--- config.mk ---
export PLATFORM = ihp-sg13g2
export DESIGN_NAME = ps2_scan_decoder
export DESIGN_NICKNAME = d
export VERILOG_FILES = /design/src/rtl/ps2_scan_decoder.sv
export SDC_FILE = /design/constraint.sdc
export NUM_CORES = 1
export LEC_CHECK = 0
export ABC_AREA = 0
export BUFFER_PORTS_ARGS = -buffer_cell sg13g2_buf_4
export CAP_MARGIN = 10
export CORE_MARGIN = 18
export CORE_UTILIZATION = 63
export DETAILED_ROUTE_END_ITERATION = 6
export GPL_TIMING_DRIVEN = 0
export PLACE_DENSITY = 0.87
export SYNTH_ARGS = -nofsm -noshare
export SYNTH_HDL_FRONTEND = slang
export SYNTH_SLANG_ARGS = --single-unit
--- constraint.sdc ---
create_clock -name clk -period 3.4 [get_ports clk]
set_input_delay 0.34 -clock clk [delete_from_list [all_inputs] [get_ports clk]]
set_output_delay 0.34 -clock clk [all_outputs]
set_load 0.02 [all_outputs]
--- src/rtl/ps2_scan_decoder.sv ---
// rtl/ps2_scan_decoder.sv - PS/2 set-2 scan-code decoder feeding a show-ahead event FIFO.
// Define PS2_TYPEMATIC_FILTER_EN to suppress typematic repeats of the held make code.
module ps2_scan_decoder #(
  parameter int FIFO_DEPTH  = 4,
  parameter int TIMEOUT_CYC = 2500000
) (
  input  logic       clk,
  input  logic       rst_n,
  input  logic [7:0] rx_data,
  input  logic       rx_valid,
  input  logic       rx_err,
  output logic [7:0] ev_code,
  output logic       ev_ext,
  output logic       ev_brk,
  output logic       ev_valid,
  input  logic       ev_ready,
  output logic       overflow,
  input  logic       clr_ovf,
  output logic [7:0] last_code
);

  localparam int AW = $clog2(FIFO_DEPTH);
  localparam int TW = $clog2(TIMEOUT_CYC + 1);

  typedef enum logic [1:0] {S_IDLE, S_EXT, S_BRK, S_EXT_BRK} state_e;

  state_e        state_q, state_d;
  logic [TW-1:0] tmo_q;
  logic          tmo_hit;
  logic          emit, emit_ext, emit_brk;
  logic          is_e0, is_f0, is_junk;
  logic          push;

  assign is_e0   = (rx_data == 8'hE0);
  assign is_f0   = (rx_data == 8'hF0);
  // Controller responses and overrun codes never become key events.
  assign is_junk = (rx_data == 8'h00) || (rx_data == 8'hAA) || (rx_data == 8'hE1) ||
                   (rx_data == 8'hEE) || (rx_data == 8'hFA) || (rx_data == 8'hFE) ||
                   (rx_data == 8'hFF);
  assign tmo_hit = (state_q != S_IDLE) && (tmo_q == TW'(TIMEOUT_CYC - 1));

  always_comb begin
    state_d  = state_q;
    emit     = 1'b0;
    emit_ext = 1'b0;
    emit_brk = 1'b0;
    if (rx_valid) begin
      if (rx_err) begin
        state_d = S_IDLE;
      end else begin
        case (state_q)
          S_IDLE: begin
            if (is_e0)         state_d = S_EXT;
            else if (is_f0)    state_d = S_BRK;
            else if (!is_junk) emit = 1'b1;
          end
          S_EXT: begin
            if (is_f0)      state_d = S_EXT_BRK;
            else if (!is_e0) begin
              emit     = 1'b1;
              emit_ext = 1'b1;
              state_d  = S_IDLE;
            end
          end
          S_BRK: begin
            if (is_e0)      state_d = S_EXT;
            else if (!is_f0) begin
              emit     = 1'b1;
              emit_brk = 1'b1;
              state_d  = S_IDLE;
            end
          end
          default: begin
            if (!is_e0 && !is_f0) begin
              emit     = 1'b1;
              emit_ext = 1'b1;
              emit_brk = 1'b1;
              state_d  = S_IDLE;
            end
          end
        endcase
      end
    end else if (tmo_hit) begin
      state_d = S_IDLE;
    end
  end

`ifdef PS2_TYPEMATIC_FILTER_EN
  logic       held_vld_q, held_ext_q;
  logic [7:0] held_code_q;
  logic       held_match;

  assign held_match = held_vld_q && (held_ext_q == emit_ext) && (held_code_q == rx_data);
  assign push       = emit && (emit_brk || !held_match);

  always_ff @(posedge clk or negedge rst_n) begin
    if (!rst_n) begin
      held_vld_q  <= 1'b0;
      held_ext_q  <= 1'b0;
      held_code_q <= 8'h00;
    end else if (emit) begin
      if (!emit_brk) begin
        held_vld_q  <= 1'b1;
        held_ext_q  <= emit_ext;
        held_code_q <= rx_data;
      end else if (held_match) begin
        held_vld_q  <= 1'b0;
      end
    end
  end
`else
  assign push = emit;
`endif

  logic [AW:0] wptr_q, rptr_q;
  logic [9:0]  mem_q [FIFO_DEPTH];
  logic        empty, full, pop, wr;
  logic        ovf_q;
  logic [7:0]  last_q;

  // Extra pointer bit distinguishes full from empty when the indices coincide.
  assign empty = (wptr_q == rptr_q);
  assign full  = (wptr_q[AW] != rptr_q[AW]) && (wptr_q[AW-1:0] == rptr_q[AW-1:0]);
  assign pop   = !empty && ev_ready;
  assign wr    = push && (!full || pop);

  always_ff @(posedge clk or negedge rst_n) begin
    if (!rst_n) begin
      state_q <= S_IDLE;
      tmo_q   <= '0;
      wptr_q  <= '0;
      rptr_q  <= '0;
      ovf_q   <= 1'b0;
      last_q  <= 8'h00;
    end else begin
      state_q <= state_d;
      if (rx_valid || state_q == S_IDLE || tmo_hit) tmo_q <= '0;
      else                                          tmo_q <= tmo_q + TW'(1);
      if (wr)  wptr_q <= wptr_q + 1'b1;
      if (pop) rptr_q <= rptr_q + 1'b1;
      if (push && full && !pop) ovf_q <= 1'b1;
      else if (clr_ovf)         ovf_q <= 1'b0;
      if (emit) last_q <= rx_data;
    end
  end

  always_ff @(posedge clk) begin
    if (wr) mem_q[wptr_q[AW-1:0]] <= {emit_ext, emit_brk, rx_data};
  end

  assign {ev_ext, ev_brk, ev_code} = mem_q[rptr_q[AW-1:0]];
  assign ev_valid  = !empty;
  assign overflow  = ovf_q;
  assign last_code = last_q;

endmodule
--- ihp-sg13g2_excerpts/config.mk ---
# From ihp-sg13g2/config.mk (excerpt)
# The design's config.mk overrides what is set with ?=.
export DONT_USE_CELLS += \
sg13g2_lgcp_1 \
sg13g2_sighold \
sg13g2_slgcp_1 \
sg13g2_dfrbp_2
export MIN_ROUTING_LAYER    ?= Metal2
export MAX_ROUTING_LAYER    ?= Metal5
--- ihp-sg13g2_excerpts/tech.lef ---
# From ihp-sg13g2/lef/sg13g2_tech.lef (excerpt)
LAYER Metal2
  TYPE ROUTING ;
  DIRECTION VERTICAL ;
  PITCH 0.48 ;
  WIDTH 0.20 ;
END Metal2
LAYER Metal3
  TYPE ROUTING ;
  DIRECTION HORIZONTAL ;
  PITCH 0.42 ;
  WIDTH 0.20 ;
END Metal3
LAYER Metal4
  TYPE ROUTING ;
  DIRECTION VERTICAL ;
  PITCH 0.48 ;
  WIDTH 0.20 ;
END Metal4
LAYER Metal5
  TYPE ROUTING ;
  DIRECTION HORIZONTAL ;
  PITCH 0.42 ;
  WIDTH 0.20 ;
END Metal5
# From ihp-sg13g2/lef/sg13g2_stdcell.lef (excerpt)
SITE CoreSite
  CLASS CORE ;
  SIZE 0.48 BY 3.78 ;
END CoreSite
--- ihp-sg13g2_excerpts/setRC.tcl ---
# From ihp-sg13g2/setRC.tcl (excerpt)
# Resistance in kohm and capacitance in pF, per um of wire. Final timing uses extracted values instead.
set_layer_rc -layer Metal2 -resistance 2.53519E-03 -capacitance 1.69121E-04
set_layer_rc -layer Metal3 -resistance 1.54329E-03 -capacitance 1.82832E-04
set_layer_rc -layer Metal4 -resistance 6.31424E-04 -capacitance 1.66454E-04
set_layer_rc -layer Metal5 -resistance 6.84051E-04 -capacitance 8.57431E-05
set_wire_rc -signal -resistance 2.07259E-03 -capacitance 1.73072E-04
set_wire_rc -clock -resistance 2.48603E-03 -capacitance 1.44812E-04
--- ihp-sg13g2_excerpts/cells.lib ---
/* An excerpt, not the whole library; the values are those that the flow read. Cells: for some kinds
   of gate, the type with the most total area after synthesis of run 1. Some cells of the worst
   setup path after synthesis of run 1 are included. Some of that path's arcs have their delay
   table, in full. Where several tables fit an arc's edges, the slowest sets its delay; tables that
   set no delay on this path are left out. The other tables are samples, cut to their first index
   points. Other cells, attributes and tables are omitted. */
/* ihp-sg13g2/lib/sg13g2_stdcell_typ_1p20V_25C.lib */
library (sg13g2_stdcell_typ_1p20V_25C) {
  delay_model : table_lookup;
  capacitive_load_unit (1,pf);
  leakage_power_unit : "1pW";
  time_unit : "1ns";
  voltage_unit : "1V";
  nom_temperature : 25;
  nom_voltage : 1.2;
  operating_conditions (sg13g2_stdcell_typ_1p20V_25C) {
    process : 1;
    temperature : 25;
    voltage : 1.2;
  }
  power_lut_template (POWER_7x7ds1) {
    variable_1 : input_transition_time;
    variable_2 : total_output_net_capacitance;
  }
  lu_table_template (TIMING_DELAY_7x7ds1) {
    variable_1 : input_net_transition;
    variable_2 : total_output_net_capacitance;
  }
  power_lut_template (passive_POWER_7x1ds1) {
    variable_1 : input_transition_time;
  }
  cell (sg13g2_buf_4) {
    area : 14.5152;
    pin (X) {
      direction : "output";
      function : "A";
      timing () {
        related_pin : "A";
        timing_sense : positive_unate;
        timing_type : combinational;
        cell_rise (TIMING_DELAY_7x7ds1) {
          index_1 ("0.0186, 0.0966, 0.174, 0.3294, 0.6408, 1.263, 2.5074");
          index_2 ("0.001, 0.0936, 0.156, 0.2592, 0.432, 0.72, 1.2");
          values ( \
            "0.0708627, 0.146472, 0.190494, 0.262318, 0.382614, 0.582578, 0.915767", \
            "0.112562, 0.189354, 0.233147, 0.305124, 0.425221, 0.625319, 0.958699", \
            "0.142069, 0.221334, 0.264958, 0.336668, 0.456993, 0.657009, 0.989728", \
            "0.186016, 0.270647, 0.313167, 0.384914, 0.504516, 0.704125, 1.03711", \
            "0.250398, 0.343617, 0.387176, 0.458528, 0.576566, 0.774763, 1.10751", \
            "0.343592, 0.452729, 0.497676, 0.567669, 0.685707, 0.882699, 1.21466", \
            "0.476174, 0.609273, 0.659483, 0.731131, 0.84833, 1.04444, 1.3752" \
          );
        }
      }
    }
    pin (A) {
      direction : "input";
      capacitance : 0.00370215;
    }
  }
  cell (sg13g2_dfrbpq_1) {
    area : 48.9888;
    cell_leakage_power : 510.516;
    pin (Q) {
      direction : "output";
      function : "IQ";
    }
    pin (CLK) {
      direction : "input";
      capacitance : 0.00276968;
      internal_power () {
        rise_power (passive_POWER_7x1ds1) {
          index_1 ("0.0186, 0.0966");
          values ( \
            "0.0110468, 0.0106605" \
          );
        }
      }
    }
    pin (D) {
      direction : "input";
      capacitance : 0.00141962;
    }
    pin (RESET_B) {
      direction : "input";
      capacitance : 0.00508666;
    }
    ff (IQ,IQN) {
      clear : "RESET_B'";
      clocked_on : "CLK";
      next_state : "D";
    }
  }
  cell (sg13g2_mux2_1) {
    area : 18.144;
    cell_leakage_power : 246.339;
    pin (X) {
      direction : "output";
      function : "(!S*A0)+(S*A1)";
      timing () {
        related_pin : "S";
        timing_sense : negative_unate;
        timing_type : combinational;
        when : "(A0 * !A1)";
        cell_fall (TIMING_DELAY_7x7ds1) {
          index_1 ("0.0186, 0.0966, 0.174, 0.3294, 0.6408, 1.263, 2.5074");
          index_2 ("0.001, 0.0234, 0.039, 0.0648, 0.108, 0.18, 0.3");
          values ( \
            "0.138607, 0.204684, 0.240811, 0.299048, 0.395457, 0.555442, 0.821987", \
            "0.171992, 0.237997, 0.274246, 0.332492, 0.428918, 0.58914, 0.855724", \
            "0.193266, 0.259153, 0.295551, 0.353757, 0.450214, 0.610351, 0.876965", \
            "0.223782, 0.289763, 0.326061, 0.384371, 0.480781, 0.640974, 0.90745", \
            "0.268417, 0.334422, 0.370815, 0.429111, 0.525507, 0.685743, 0.952196", \
            "0.330238, 0.396961, 0.433315, 0.491585, 0.588106, 0.748273, 1.01484", \
            "0.412935, 0.481315, 0.517845, 0.576458, 0.672935, 0.833431, 1.0999" \
          );
        }
      }
      internal_power () {
        related_pin : "S";
        rise_power (POWER_7x7ds1) {
          index_1 ("0.0186, 0.0966");
          index_2 ("0.001, 0.0234, 0.039");
          values ( \
            "0.00907677, 0.00945737, 0.00948487", \
            "0.00898543, 0.00934673, 0.00940513" \
          );
        }
      }
    }
    pin (A0) {
      direction : "input";
      capacitance : 0.00278055;
    }
    pin (A1) {
      direction : "input";
      capacitance : 0.00288461;
    }
    pin (S) {
      direction : "input";
      capacitance : 0.00505031;
    }
  }
  cell (sg13g2_nand2_1) {
    area : 7.2576;
    cell_leakage_power : 81.2456;
    pin (Y) {
      direction : "output";
      function : "!(A*B)";
    }
    pin (A) {
      direction : "input";
      capacitance : 0.00288593;
    }
    pin (B) {
      direction : "input";
      capacitance : 0.00297812;
    }
  }
  cell (sg13g2_nor2_1) {
    area : 7.2576;
    cell_leakage_power : 82.9235;
    pin (Y) {
      direction : "output";
      function : "!(A+B)";
    }
    pin (A) {
      direction : "input";
      capacitance : 0.00304068;
    }
    pin (B) {
      direction : "input";
      capacitance : 0.00291906;
    }
  }
  cell (sg13g2_xor2_1) {
    area : 14.5152;
    cell_leakage_power : 184.817;
    pin (X) {
      direction : "output";
      function : "(A^B)";
    }
    pin (A) {
      direction : "input";
      capacitance : 0.00574527;
    }
    pin (B) {
      direction : "input";
      capacitance : 0.00513561;
    }
  }
}
# == The excerpt's cells in the synthesized netlist of run 1 ==
# synth_cells_by_type
cell_type,count,total_area_um2
dfrbpq_1,79,3870.1
mux2_1,48,870.9
xor2_1,15,217.7
nand2_1,17,123.4
nor2_1,17,123.4
buf_4,5,72.6
types not in the excerpt (30),133,1710.9
total,314,6989.0

# == Worst setup path after synthesis of run 1, arc by arc ==
# OpenSTA, ideal clock, no wires.
# synth_path_start
path_type,input to register
input_arrival_ns,0.3400
# synth_arcs
cell_type,arc,edges,in_slew_ns,fanout,load_cap_pF,arc_delay_ns,out_arrival_ns
buf_4,A -> X,rise -> rise,0.0000,10,0.0322,0.0863,0.4263
or3_1,C -> X,rise -> rise,0.0482,1,0.0031,0.0764,0.5027
a21oi_1,A2 -> Y,rise -> fall,0.0248,2,0.0055,0.0653,0.5680
and2_1,A -> X,fall -> fall,0.0539,1,0.0026,0.0756,0.6436
buf_2,A -> X,fall -> fall,0.0205,6,0.0237,0.0925,0.7360
nor4_2,A -> Y,fall -> rise,0.0487,2,0.0090,0.1688,0.9048
buf_4,A -> X,rise -> rise,0.1488,10,0.0511,0.1749,1.0797
mux2_1,S -> X,rise -> fall,0.0705,1,0.0014,0.1621,1.2418
# synth_path_end
arrival_time_ns,1.2418
required_ns,3.2782
setup_slack_ns,2.0363

==> impl_metrics.csv, run 1 <==
group,metric,value,unit
power,clock_power_share,19.4,%
worst_setup_path,crit_family,"buffers and inverters",
clock_tree,insertion_delay,0.34,ns
sta,hold_viol,0,
power,combPwrFrac,24.7,%
route,antenna_left,0,
run_status,status,"finished, violations left",
route,wl_per_cell,26.6,µm
floorplanning,die_w,141,µm
clock_tree,ctsResizeCount,0,
floorplanning,ioPinCount,34,
synth,avgSynthCellArea,22.3,µm²
power,p_seq_share,55.9,%
layout,most-common-layout-cells,"dfrbpq_1 (79), mux2_1 (48), tiehi (40)",
synth,yosysUniqueCellTypes,36,
route,vias,2549,
place,io_buffers,32,
floorplanning,fp.coreArea,0.0107,mm²
worst_setup_path,cp_max_fo,8,
layout,fin_nets,435,
power,p_int,2.39,mW
layout,postLayoutCellArea,0.00826,mm²
sta,finalSetupTns,0,ns
worst_setup_path,critPathRequiredTime,3.06,ns
layout,utilization,77.3,%
global_routing,grt_start_max_net_pins,17,
synth,synth-seq-cells,79,
global_routing,grtUsageTotal,8.24,%
worst_setup_path,crit_buf_inv,4,
power,switching_share,20.7,%
sta,drv_fanout,1,
floorplanning,dieArea,0.0200,mm²
worst_setup_path,r2r_slack,1.75,ns
run_status,violations,"max-fanout violations",
route,first_iter_violations,135,
worst_setup_path,start_kind,"flip-flop",
hold_path,hold_start,"rx_data[2]",
power,p_sw,0.623,mW
layout,layout_commonest_cell,"dfrbpq_1",
global_routing,grt-ovfl-total,0,
route,viasPerCell,6.07,
floorplanning,num_rows,27,
worst_setup_path,critPathKind,"flip-flop to primary output",
sta,min_period_over_period,54.2,%
clock_tree,hold_buffers,0,
sta,finalSetupViolCount,0,
worst_setup_path,cpMostUsedCell,"buf_1",
power,powerDensity,365,mW/mm²
clock_tree,clock_sink_count,79,
route,drc,0,
layout,antenna_cells,0,
power,power.total,3.02,mW
clock_tree,cts_max_level,4,
sta,relSlewSlack,84.1,%
sta,grt_setup_unrepaired,"no",
sta,holdWs,0.207,ns
place,place_area,0.00786,mm²
synth,syn-cell-area,0.00699,mm²
synth,netlist_instances,314,
global_routing,grt_pass1_wl,18.2,mm
worst_setup_path,critPathLaunch,"rptr_q[0]",
sta,period_needed,1.84,ns
worst_setup_path,crit_path_max_incr_delay,0.35,ns
route,drt-total-wl,11.2,mm
clock_tree,clk_path_buf_depth,2,
place,gp_congestion,0.461,
route,first_pass_iters,4,
worst_setup_path,end_kind,"primary output",
layout,drive_above_1_share,18.1,%
sta,fin_worst_skew,0.00316,ns
sta,max_freq,543,MHz
global_routing,antenna_found_initial,0,
sta,tightest_slew,0.399,ns
place,hpwl,8.43,mm
worst_setup_path,cp_slowest_cell,"buf_1",
worst_setup_path,r2r-start,"tmo_q[0]",
layout,areaGrowthSynthToFinish,18.1,%
power,leakagePower,208,nW
floorplanning,die_h,141,µm
clock_tree,cts_setup_buffers,0,
power,vdd_ir_drop_max,6.50,mV
synth,seq_area_frac_synth,55.4,%
hold_path,hold_path_class,"input pin to flip-flop",
job,max_cap_viol_count,0,
floorplanning,taps,0,
clock_tree,cts_tree,"built",
worst_setup_path,critical_path_arrival,1.50,ns
worst_setup_path,path_cells,"buf_8 > buf_1 > buf_1 > mux4_1 > buf_4",
global_routing,grt_pass1_vias,2746,
floorplanning,initial_utilization,65.4,%
synth,yosys_warnings,1,
sta,slew_viol_final,0,
clock_tree,clkTransAtPathRegs,0.03,ns
clock_tree,cts_root_buf,"buf_4",
synth,synth-main-ff-cell,"dfrbpq_1",
clock_tree,cts-buffers-inserted,17,
==> synthesized netlist by cell type (2+ instances only) <==
cell      instances  area share (%)
nor2b_1           4            0.52
and4_1            3            0.62
xnor2_1          13             2.7
nor2_2           10             1.6
nand2b_1          2            0.26
xor2_1           15             3.1
nor3_2            2            0.47
nand3_1          10             1.3
buf_8             3             1.0
a21oi_1           9             1.2
nor4_1            6            0.93
inv_1            12            0.93
nor3_1            3            0.39
o21ai_1           7            0.91
nand3b_1          2            0.36
mux2_1           48              12
nor4_2            3            0.93
nand4_1           9             1.4
nand2_1          17             1.8
and2_1           11             1.4
dfrbpq_1         79              55
buf_4             5             1.0
nor2_1           17             1.8
buf_1             3            0.31
mux4_1           10             5.5
==> worst paths after layout <==
kind | cells after the start | end
max in group asynchronous | 3 | state_q[0]
min | 2 | last_code[2]
min in group asynchronous | 2 | last_code[5]
min reg2reg | 1 | mem_q[3][5]
max reg2reg | 8 | tmo_q[12]
max | 5 | ev_brk
==> logic make-up after synthesis <==
kind of cell    synth area share, %
xor+xnor                       5.82
flops                          55.4
compound gates                 2.62
simple gates                   14.7
other cells                   0.104
mux                            17.9
buf+inv                        3.43
==> power by group through the flow <==
stage	clock network, mW	logic, mW	registers, mW
after CTS	0.595	0.753	1.69
final	0.585	0.744	1.69
after global routing	0.634	0.797	1.71
after floorplan	0	0.506	1.67
after global placement	0	0.723	1.69
after detailed placement	0	0.745	1.70
==> stage by stage <==
step / worst slack [ns] / cells
finish: 1.56 / 420
detailed placement: 1.44 / 402
global placement: 1.72 / 385
CTS: 1.53 / 420
global route: 1.46 / 420
floorplan: 2.04 / 353
==> layer usage <==
layer,GRT usage (%),routed length [µm],vias to the layer above,share of wire [%]
Metal4,0.540,401,0,3.6
Metal2,21.7,6240,1129,56
Metal5,0,0,-,0
Metal1,-,-,1354,-
Metal3,11.9,4550,66,41
==> flip-flops by register name, summed over array words and instances (netlist names) <==
name and flops:
wptr_q 3, mem_q 40, rptr_q 3, overflow 1, last_code 8, state_q 2, tmo_q 22
==> worst register-to-register path: cells and delay by family, from the launching register on <==
family | cells | stage delay, ns
and+or+nand+nor | 4 | 0.66
DFF | 1 | 0.24
AOI/OAI and AO/OA | 1 | 0.16
buffers and inverters | 3 | 0.47
==> layout make-up <==
cell class / instances / area [µm²]
Sequential cell: 79 / 3870
Multi-Input combinational cell: 210 / 2870
Fill cell: 427 / 2420
Timing Repair Buffer: 49 / 588
Clock buffer: 17 / 392
Tie cell: 40 / 290
Buffer: 12 / 174
Inverter: 12 / 65.3
Clock inverter: 1 / 5.44
(Power assumes the default switching activity.)
==> run 2: changes to the inputs <==
Settings changed: ABC_AREA 0 to 1, CORE_UTILIZATION 63 to 58, PLACE_DENSITY 0.87 to 0.81.
Clock period 3.4 ns to 1.9 ns, I/O delays scaled along.
==> run 2 against run 1 <==
Effect of this change: the run ends with max-fanout violations, negative setup slack unresolved; clock power grew 83%; via count rose by 34%; synthesized area fell by 5.7%; critical path type is now flip-flop to flip-flop.
==> impl_metrics.csv, run 2 <==
group,metric,value,unit
layout,final_cells,567,
global_routing,grtUsageTotal,8.96,%
synth,synth_top_area_cell,"dfrbpq_1",
synth,synth-main-ff-cell,"dfrbpq_1",
place,dp_cells,500,
power,powerDensity,629,mW/mm²
sta,drv_fanout,1,
global_routing,grt_pass1_wl,20.0,mm
synth,syn-cell-area,0.00659,mm²
synth,netlist.area_leader.share,58.7,%
worst_setup_path,critPathKind,"flip-flop to flip-flop",
clock_tree,cts_root_buf,"buf_4",
route,first_pass_iters,4,
layout,drive_above_1_share,12.0,%
route,vias,3413,
power,p_int,3.95,mW
power,vdd_ir_drop_max,12.6,mV
synth,yosysUniqueCellTypes,23,
worst_setup_path,start_kind,"flip-flop",
job,max_cap_viol_count,0,
worst_setup_path,cp_max_fo,4,
floorplanning,die_h,143,µm
layout,layout_commonest_cell,"buf_1",
layout,fin_nets,582,
place,hpwl,9.66,mm
worst_setup_path,critPathRequiredTime,2.11,ns
sta,holdWs,0.0902,ns
sta,relSlewSlack,89.1,%
route,first_iter_violations,389,
synth,avgSynthCellArea,16.3,µm²
clock_tree,clock_sink_count,79,
clock_tree,clkTransAtPathRegs,0.04,ns
sta,fin_worst_skew,0.00348,ns
worst_setup_path,cpMostUsedCell,"buf_1",
sta,tightest_slew,0.274,ns
floorplanning,fp.coreArea,0.0108,mm²
power,p_sw,1.28,mW
global_routing,grt_pass1_vias,3223,
floorplanning,num_rows,27,
route,drc,0,
route,wl_per_cell,24.5,µm
synth,yosys_warnings,1,
worst_setup_path,crit_path_max_incr_delay,0.19,ns
worst_setup_path,end_kind,"flip-flop",
synth,seq_area_frac_synth,58.7,%
sta,min_period_over_period,106,%
global_routing,grt-ovfl-total,0,
sta,max_freq,495,MHz
global_routing,antenna_found_initial,0,
sta,finalSetupTns,-0.122,ns
power,leakagePower,214,nW
sta,period_needed,2.02,ns
route,antenna_left,0,
worst_setup_path,cp_slowest_cell,"dfrbpq_1",
place,gp_congestion,0.476,
sta,slew_viol_final,0,
power,switching_share,24.5,%
floorplanning,dieArea,0.0203,mm²
synth,synth_area_leaders,"dfrbpq_1 (59%), o21ai_1 (9.4%), nand2_1 (6.5%)",
hold_path,hold_path_class,"input pin to flip-flop",
clock_tree,cts_tree,"built",
floorplanning,die_w,143,µm
power,combPwrFrac,22.7,%
route,viasPerCell,6.02,
clock_tree,cts-buffers-inserted,17,
place,io_buffers,33,
layout,areaGrowthSynthToFinish,26.1,%
floorplanning,initial_utilization,60.9,%
clock_tree,clk_path_buf_depth,2,
layout,most-common-layout-cells,"buf_1 (83), dfrbpq_1 (77), o21ai_1 (68)",
sta,grt_setup_unrepaired,"yes",
global_routing,grt_start_max_net_pins,17,
layout,antenna_cells,0,
synth,synth_common_cells,"dfrbpq_1 (79), o21ai_1 (68), nand2_1 (59), nor2_1 (54), inv_1 (38)",
synth,yosysMostFrequentCell,"dfrbpq_1",
sta,finalSetupViolCount,1,
route,drt-total-wl,13.9,mm
run_status,violations,"max-fanout violations, negative setup slack",
power,p_seq_share,56.8,%
layout,fill_cells,447,
floorplanning,taps,0,
clock_tree,insertion_delay,0.34,ns
floorplanning,ioPinCount,34,
worst_setup_path,critical_path_arrival,2.23,ns
sta,setup_ws,-0.122,ns
run_status,status,"finished, violations left",
synth,synth-seq-cells,79,
synth,netlist_instances,405,
power,clock_power_share,20.4,%
sta,hold_viol,0,
worst_setup_path,path_cells,"inv_1 > nor3_2 > nand4_1 > buf_2 > nor3_2 > buf_1 > buf_1 > buf_1 > buf_1 > buf_1 > buf_1 > buf_1 > buf_1 > buf_1 > buf_1 > buf_1 > buf_1 > buf_1 > buf_1 > nor3_1",
clock_tree,cts_max_level,4,
power,power.total,5.23,mW
layout,largest_reg_flops,40,
run 2: layout make-up:
cell class / count / area, µm² / share of cell area (%)
clock inverters: 1 / 5.44 / 0.0655
repair buffers: 105 / 1020 / 12.2
plain buffers: 16 / 116 / 1.40
multi-input cells: 271 / 2410 / 29.0
flip-flops and latches: 79 / 3870 / 46.6
inverters: 38 / 209 / 2.51
tie cells: 40 / 290 / 3.49
clock buffers: 17 / 392 / 4.72
run 2: stage by stage:
stage          setup WS (ns)  utilization (%)  instance area, µm²
6_report              -0.122             76.8                8310
5_1_grt               -0.270             76.8                8310
4_1_cts               0.0224             73.2                7930
3_5_place_dp          -0.166             69.5                7520
3_3_place_gp         0.00123             67.9                7360
2_1_floorplan          0.259                -                6880
run 2: path summary, 6_finish.rpt:
check / from / endpoint / slack, ns / depth (start not counted)
worst min register to register: rptr_q[2] / rptr_q[2] / 0.29 / 1
worst max register to register: tmo_q[2] / tmo_q[8] / -0.12 / 20
worst min-delay path: ev_ready / rptr_q[0] / 0.09 / 3
worst max-delay path: tmo_q[2] / tmo_q[8] / -0.12 / 20
min in group asynchronous: rst_n / wptr_q[1] / 0.21 / 2
max in group asynchronous: rst_n / last_code[0] / 1.38 / 3
run 2: critical path, delay by kind of cell (launching register included):
| kind | cells | cell delay [ns] |
|---|---|---|
| buffers and inverters | 16 | 1.21 |
| DFF | 1 | 0.19 |
| and+or+nand+nor | 4 | 0.50 |
run 2: power groups by stage:
stage,clock network (mW),registers (mW),logic (mW)
final,1.07,2.97,1.19
after global routing,1.14,3.00,1.31
after CTS,1.07,2.97,1.19
after detailed placement,0,2.99,1.18
after global placement,0,2.97,1.11
after floorplan,0,2.96,0.677
run 2: kinds of logic after synthesis:
| logic type | after synthesis | share of synthesized area [%] |
|---|---|---|
| flip-flops | 79 | 58.7 |
| other | 1 | 0.110 |
| AO/OA/AOI/OAI | 92 | 13.1 |
| buffers and inverters | 54 | 4.90 |
| AND/OR/NAND/NOR | 171 | 21.4 |
| XOR/XNOR | 8 | 1.76 |
run 2: repair_timing:
item                                    in CTS  in global routing
endpoints found under the setup margin       2                 18
setup buffers                                1                 47
hold buffers                                 0                  1
cloned                                       0                  0
endpoints found under the hold margin        0                  1
gates resized for setup                      0                  9
pin swaps                                    1                  9
run 2: layer usage:
metal | GRT usage [%] | routed length (µm) | vias to the layer above
Metal1 | - | - | 1697
Metal2 | 22.3 | 7000 | 1536
Metal3 | 14.3 | 5880 | 180
Metal4 | 0.161 | 1010 | 0
Metal5 | 0 | 0 | -
==> run 3: changes to the inputs <==
--- a/config.mk
+++ b/config.mk
@@ -15,2 +15,4 @@
 export PLACE_DENSITY = 0.81
+export SKIP_CTS_REPAIR_TIMING = 1
+export SKIP_LAST_GASP = 1
 export SYNTH_ARGS = -nofsm -noshare
==> constraint.sdc (replaced) <==
create_clock -name clk -period 1.9 [get_ports clk]
set_input_delay 0.285 -clock clk [delete_from_list [all_inputs] [get_ports clk]]
set_output_delay 0.285 -clock clk [all_outputs]
set_load 0.02 [all_outputs]
==> run 3 against run 2 <==
Effect of this change: the flow still finishes with violations (max-fanout violations, negative setup slack); critical path depth unchanged; via count up 0.35%; clock skew about the same; sequential share of layout area about the same; combinational power about the same; final area about the same; wire length up 0.92%.
==> impl_metrics.csv, run 3 (synthesized netlist as in run 2, its figures left out) <==
group,metric,value,unit
sta,grt_setup_unrepaired,"yes",
sta,drv_fanout,1,
layout,drive_above_1_share,12.3,%
hold_path,hold_start,"clr_ovf",
worst_setup_path,path_cells,"inv_1 > nor3_2 > nand4_1 > buf_2 > nor3_2 > buf_1 > buf_1 > buf_1 > buf_1 > buf_1 > buf_1 > buf_1 > buf_1 > buf_1 > buf_1 > buf_1 > buf_1 > buf_1 > buf_1 > nor3_1",
route,vias,3425,
worst_setup_path,cpMostUsedCell,"buf_1",
hold_path,hold_end,"overflow",
worst_setup_path,r2r_slack,-0.09,ns
sta,finalSetupTns,-0.146,ns
clock_tree,clock_sink_count,79,
place,place_area,0.00752,mm²
layout,utilization,76.7,%
layout,fin_nets,582,
worst_setup_path,critical_path_arrival,2.20,ns
route,drt-total-wl,14.0,mm
worst_setup_path,rr_worst_depth,20,
run_status,violations,"max-fanout violations, negative setup slack",
route,first_pass_iters,4,
place,gp_congestion,0.476,
sta,setup_ws,-0.0946,ns
global_routing,grt-ovfl-total,0,
hold_path,hold_path_class,"input pin to flip-flop",
worst_setup_path,crit_family,"buffers and inverters",
sta,hold_viol,0,
floorplanning,die_h,143,µm
route,first_iter_violations,420,
sta,relSlewSlack,89.3,%
floorplanning,taps,0,
layout,largest_reg_flops,40,
place,pre_cts_slack,-0.261,ns
place,hpwl,9.66,mm
global_routing,grtUsageTotal,8.95,%
worst_setup_path,cp_slowest_cell,"dfrbpq_1",
worst_setup_path,crit_buf_inv,16,
clock_tree,cts_max_level,4,
layout,postLayoutCellArea,0.00831,mm²
worst_setup_path,r2r-start,"tmo_q[2]",
clock_tree,clkTransAtPathRegs,0.03,ns
floorplanning,die_w,143,µm
worst_setup_path,rr_endpoint,"tmo_q[8]",
route,wl_per_cell,24.7,µm
layout,most-common-layout-cells,"buf_1 (84), dfrbpq_1 (77), o21ai_1 (68)",
run_status,status,"finished, violations left",
clock_tree,cts_tree,"built",
sta,slew_viol_final,0,
sta,holdWs,0.127,ns
layout,layout_commonest_cell,"buf_1",
clock_tree,cts_root_buf,"buf_4",
global_routing,grt_pass1_wl,20.0,mm
place,io_buffers,33,
worst_setup_path,critPathRequiredTime,2.11,ns
worst_setup_path,crit_path_max_incr_delay,0.20,ns
floorplanning,num_rows,27,
layout,antenna_cells,0,
global_routing,grt_start_max_net_pins,17,
clock_tree,insertion_delay,0.34,ns
sta,min_period_over_period,105,%
worst_setup_path,critPathKind,"flip-flop to flip-flop",
power,powerDensity,629,mW/mm²
hold_path,holdPathStages,2,
power,leakagePower,213,nW
sta,finalSetupViolCount,2,
clock_tree,clk_path_buf_depth,2,
clock_tree,cts-buffers-inserted,17,
floorplanning,ioPinCount,34,
job,max_cap_viol_count,0,
global_routing,antenna_found_initial,0,
sta,period_needed,1.99,ns
power,vdd_ir_drop_max,12.7,mV
worst_setup_path,start_kind,"flip-flop",
route,antenna_left,0,
floorplanning,fp.coreArea,0.0108,mm²
route,drc,0,
sta,fin_worst_skew,0.00303,ns
sta,tightest_slew,0.269,ns
floorplanning,initial_utilization,60.9,%
global_routing,grt_pass1_vias,3218,
route,viasPerCell,6.04,
worst_setup_path,cp_max_fo,4,
sta,max_freq,501,MHz
layout,areaGrowthSynthToFinish,26.0,%
floorplanning,dieArea,0.0203,mm²
worst_setup_path,end_kind,"flip-flop",
-- run 3: cell types whose count changed in the layout (fill, tap and decap cells not counted), sizes merged --
cell and delta:
dlygate4sd3 -1, buf +1
-- run 3: area by class of cell --
type	instances	area (µm²)
repair buffers	105	1010
fillers	456	2520
clock inverters	1	5.44
inverters	38	212
clock buffers	17	392
multi-input cells	271	2410
tie cells	40	290
plain buffers	16	116
flip-flops and latches	79	3870
-- run 3: stage by stage --
step	std cells	total power [mW]
2_1_floorplan	444	3.64
3_3_place_gp	477	4.08
3_5_place_dp	500	4.17
4_1_cts	518	5.23
5_1_grt	567	5.45
6_report	567	5.22
-- run 3: worst max path at each step --
stage / startpoint / endpoint / slack (ns) / cells after the start
after floorplan: tmo_q[0] / tmo_q[21] / 0.26 / 11
after CTS: tmo_q[0] / tmo_q[21] / -0.06 / 11
after global placement: rx_data[2] / mem_q[1][4] / -0.07 / 13
after detailed placement: rx_data[6] / mem_q[3][8] / -0.26 / 16
after global routing: tmo_q[2] / tmo_q[8] / -0.21 / 20
final: tmo_q[2] / tmo_q[8] / -0.09 / 20
-- run 3: per-layer routing --
layer	GRT usage (%)	vias up	routed length, µm
Metal1	-	1694	-
Metal2	22.3	1536	7040
Metal3	14.3	191	5900
Metal4	0.161	4	1080
Metal5	0	-	15
-- run 3: power by group --
part	internal, mW	switching [mW]
Combinational	0.496	0.695
Clock	0.636	0.427
Sequential	2.82	0.156
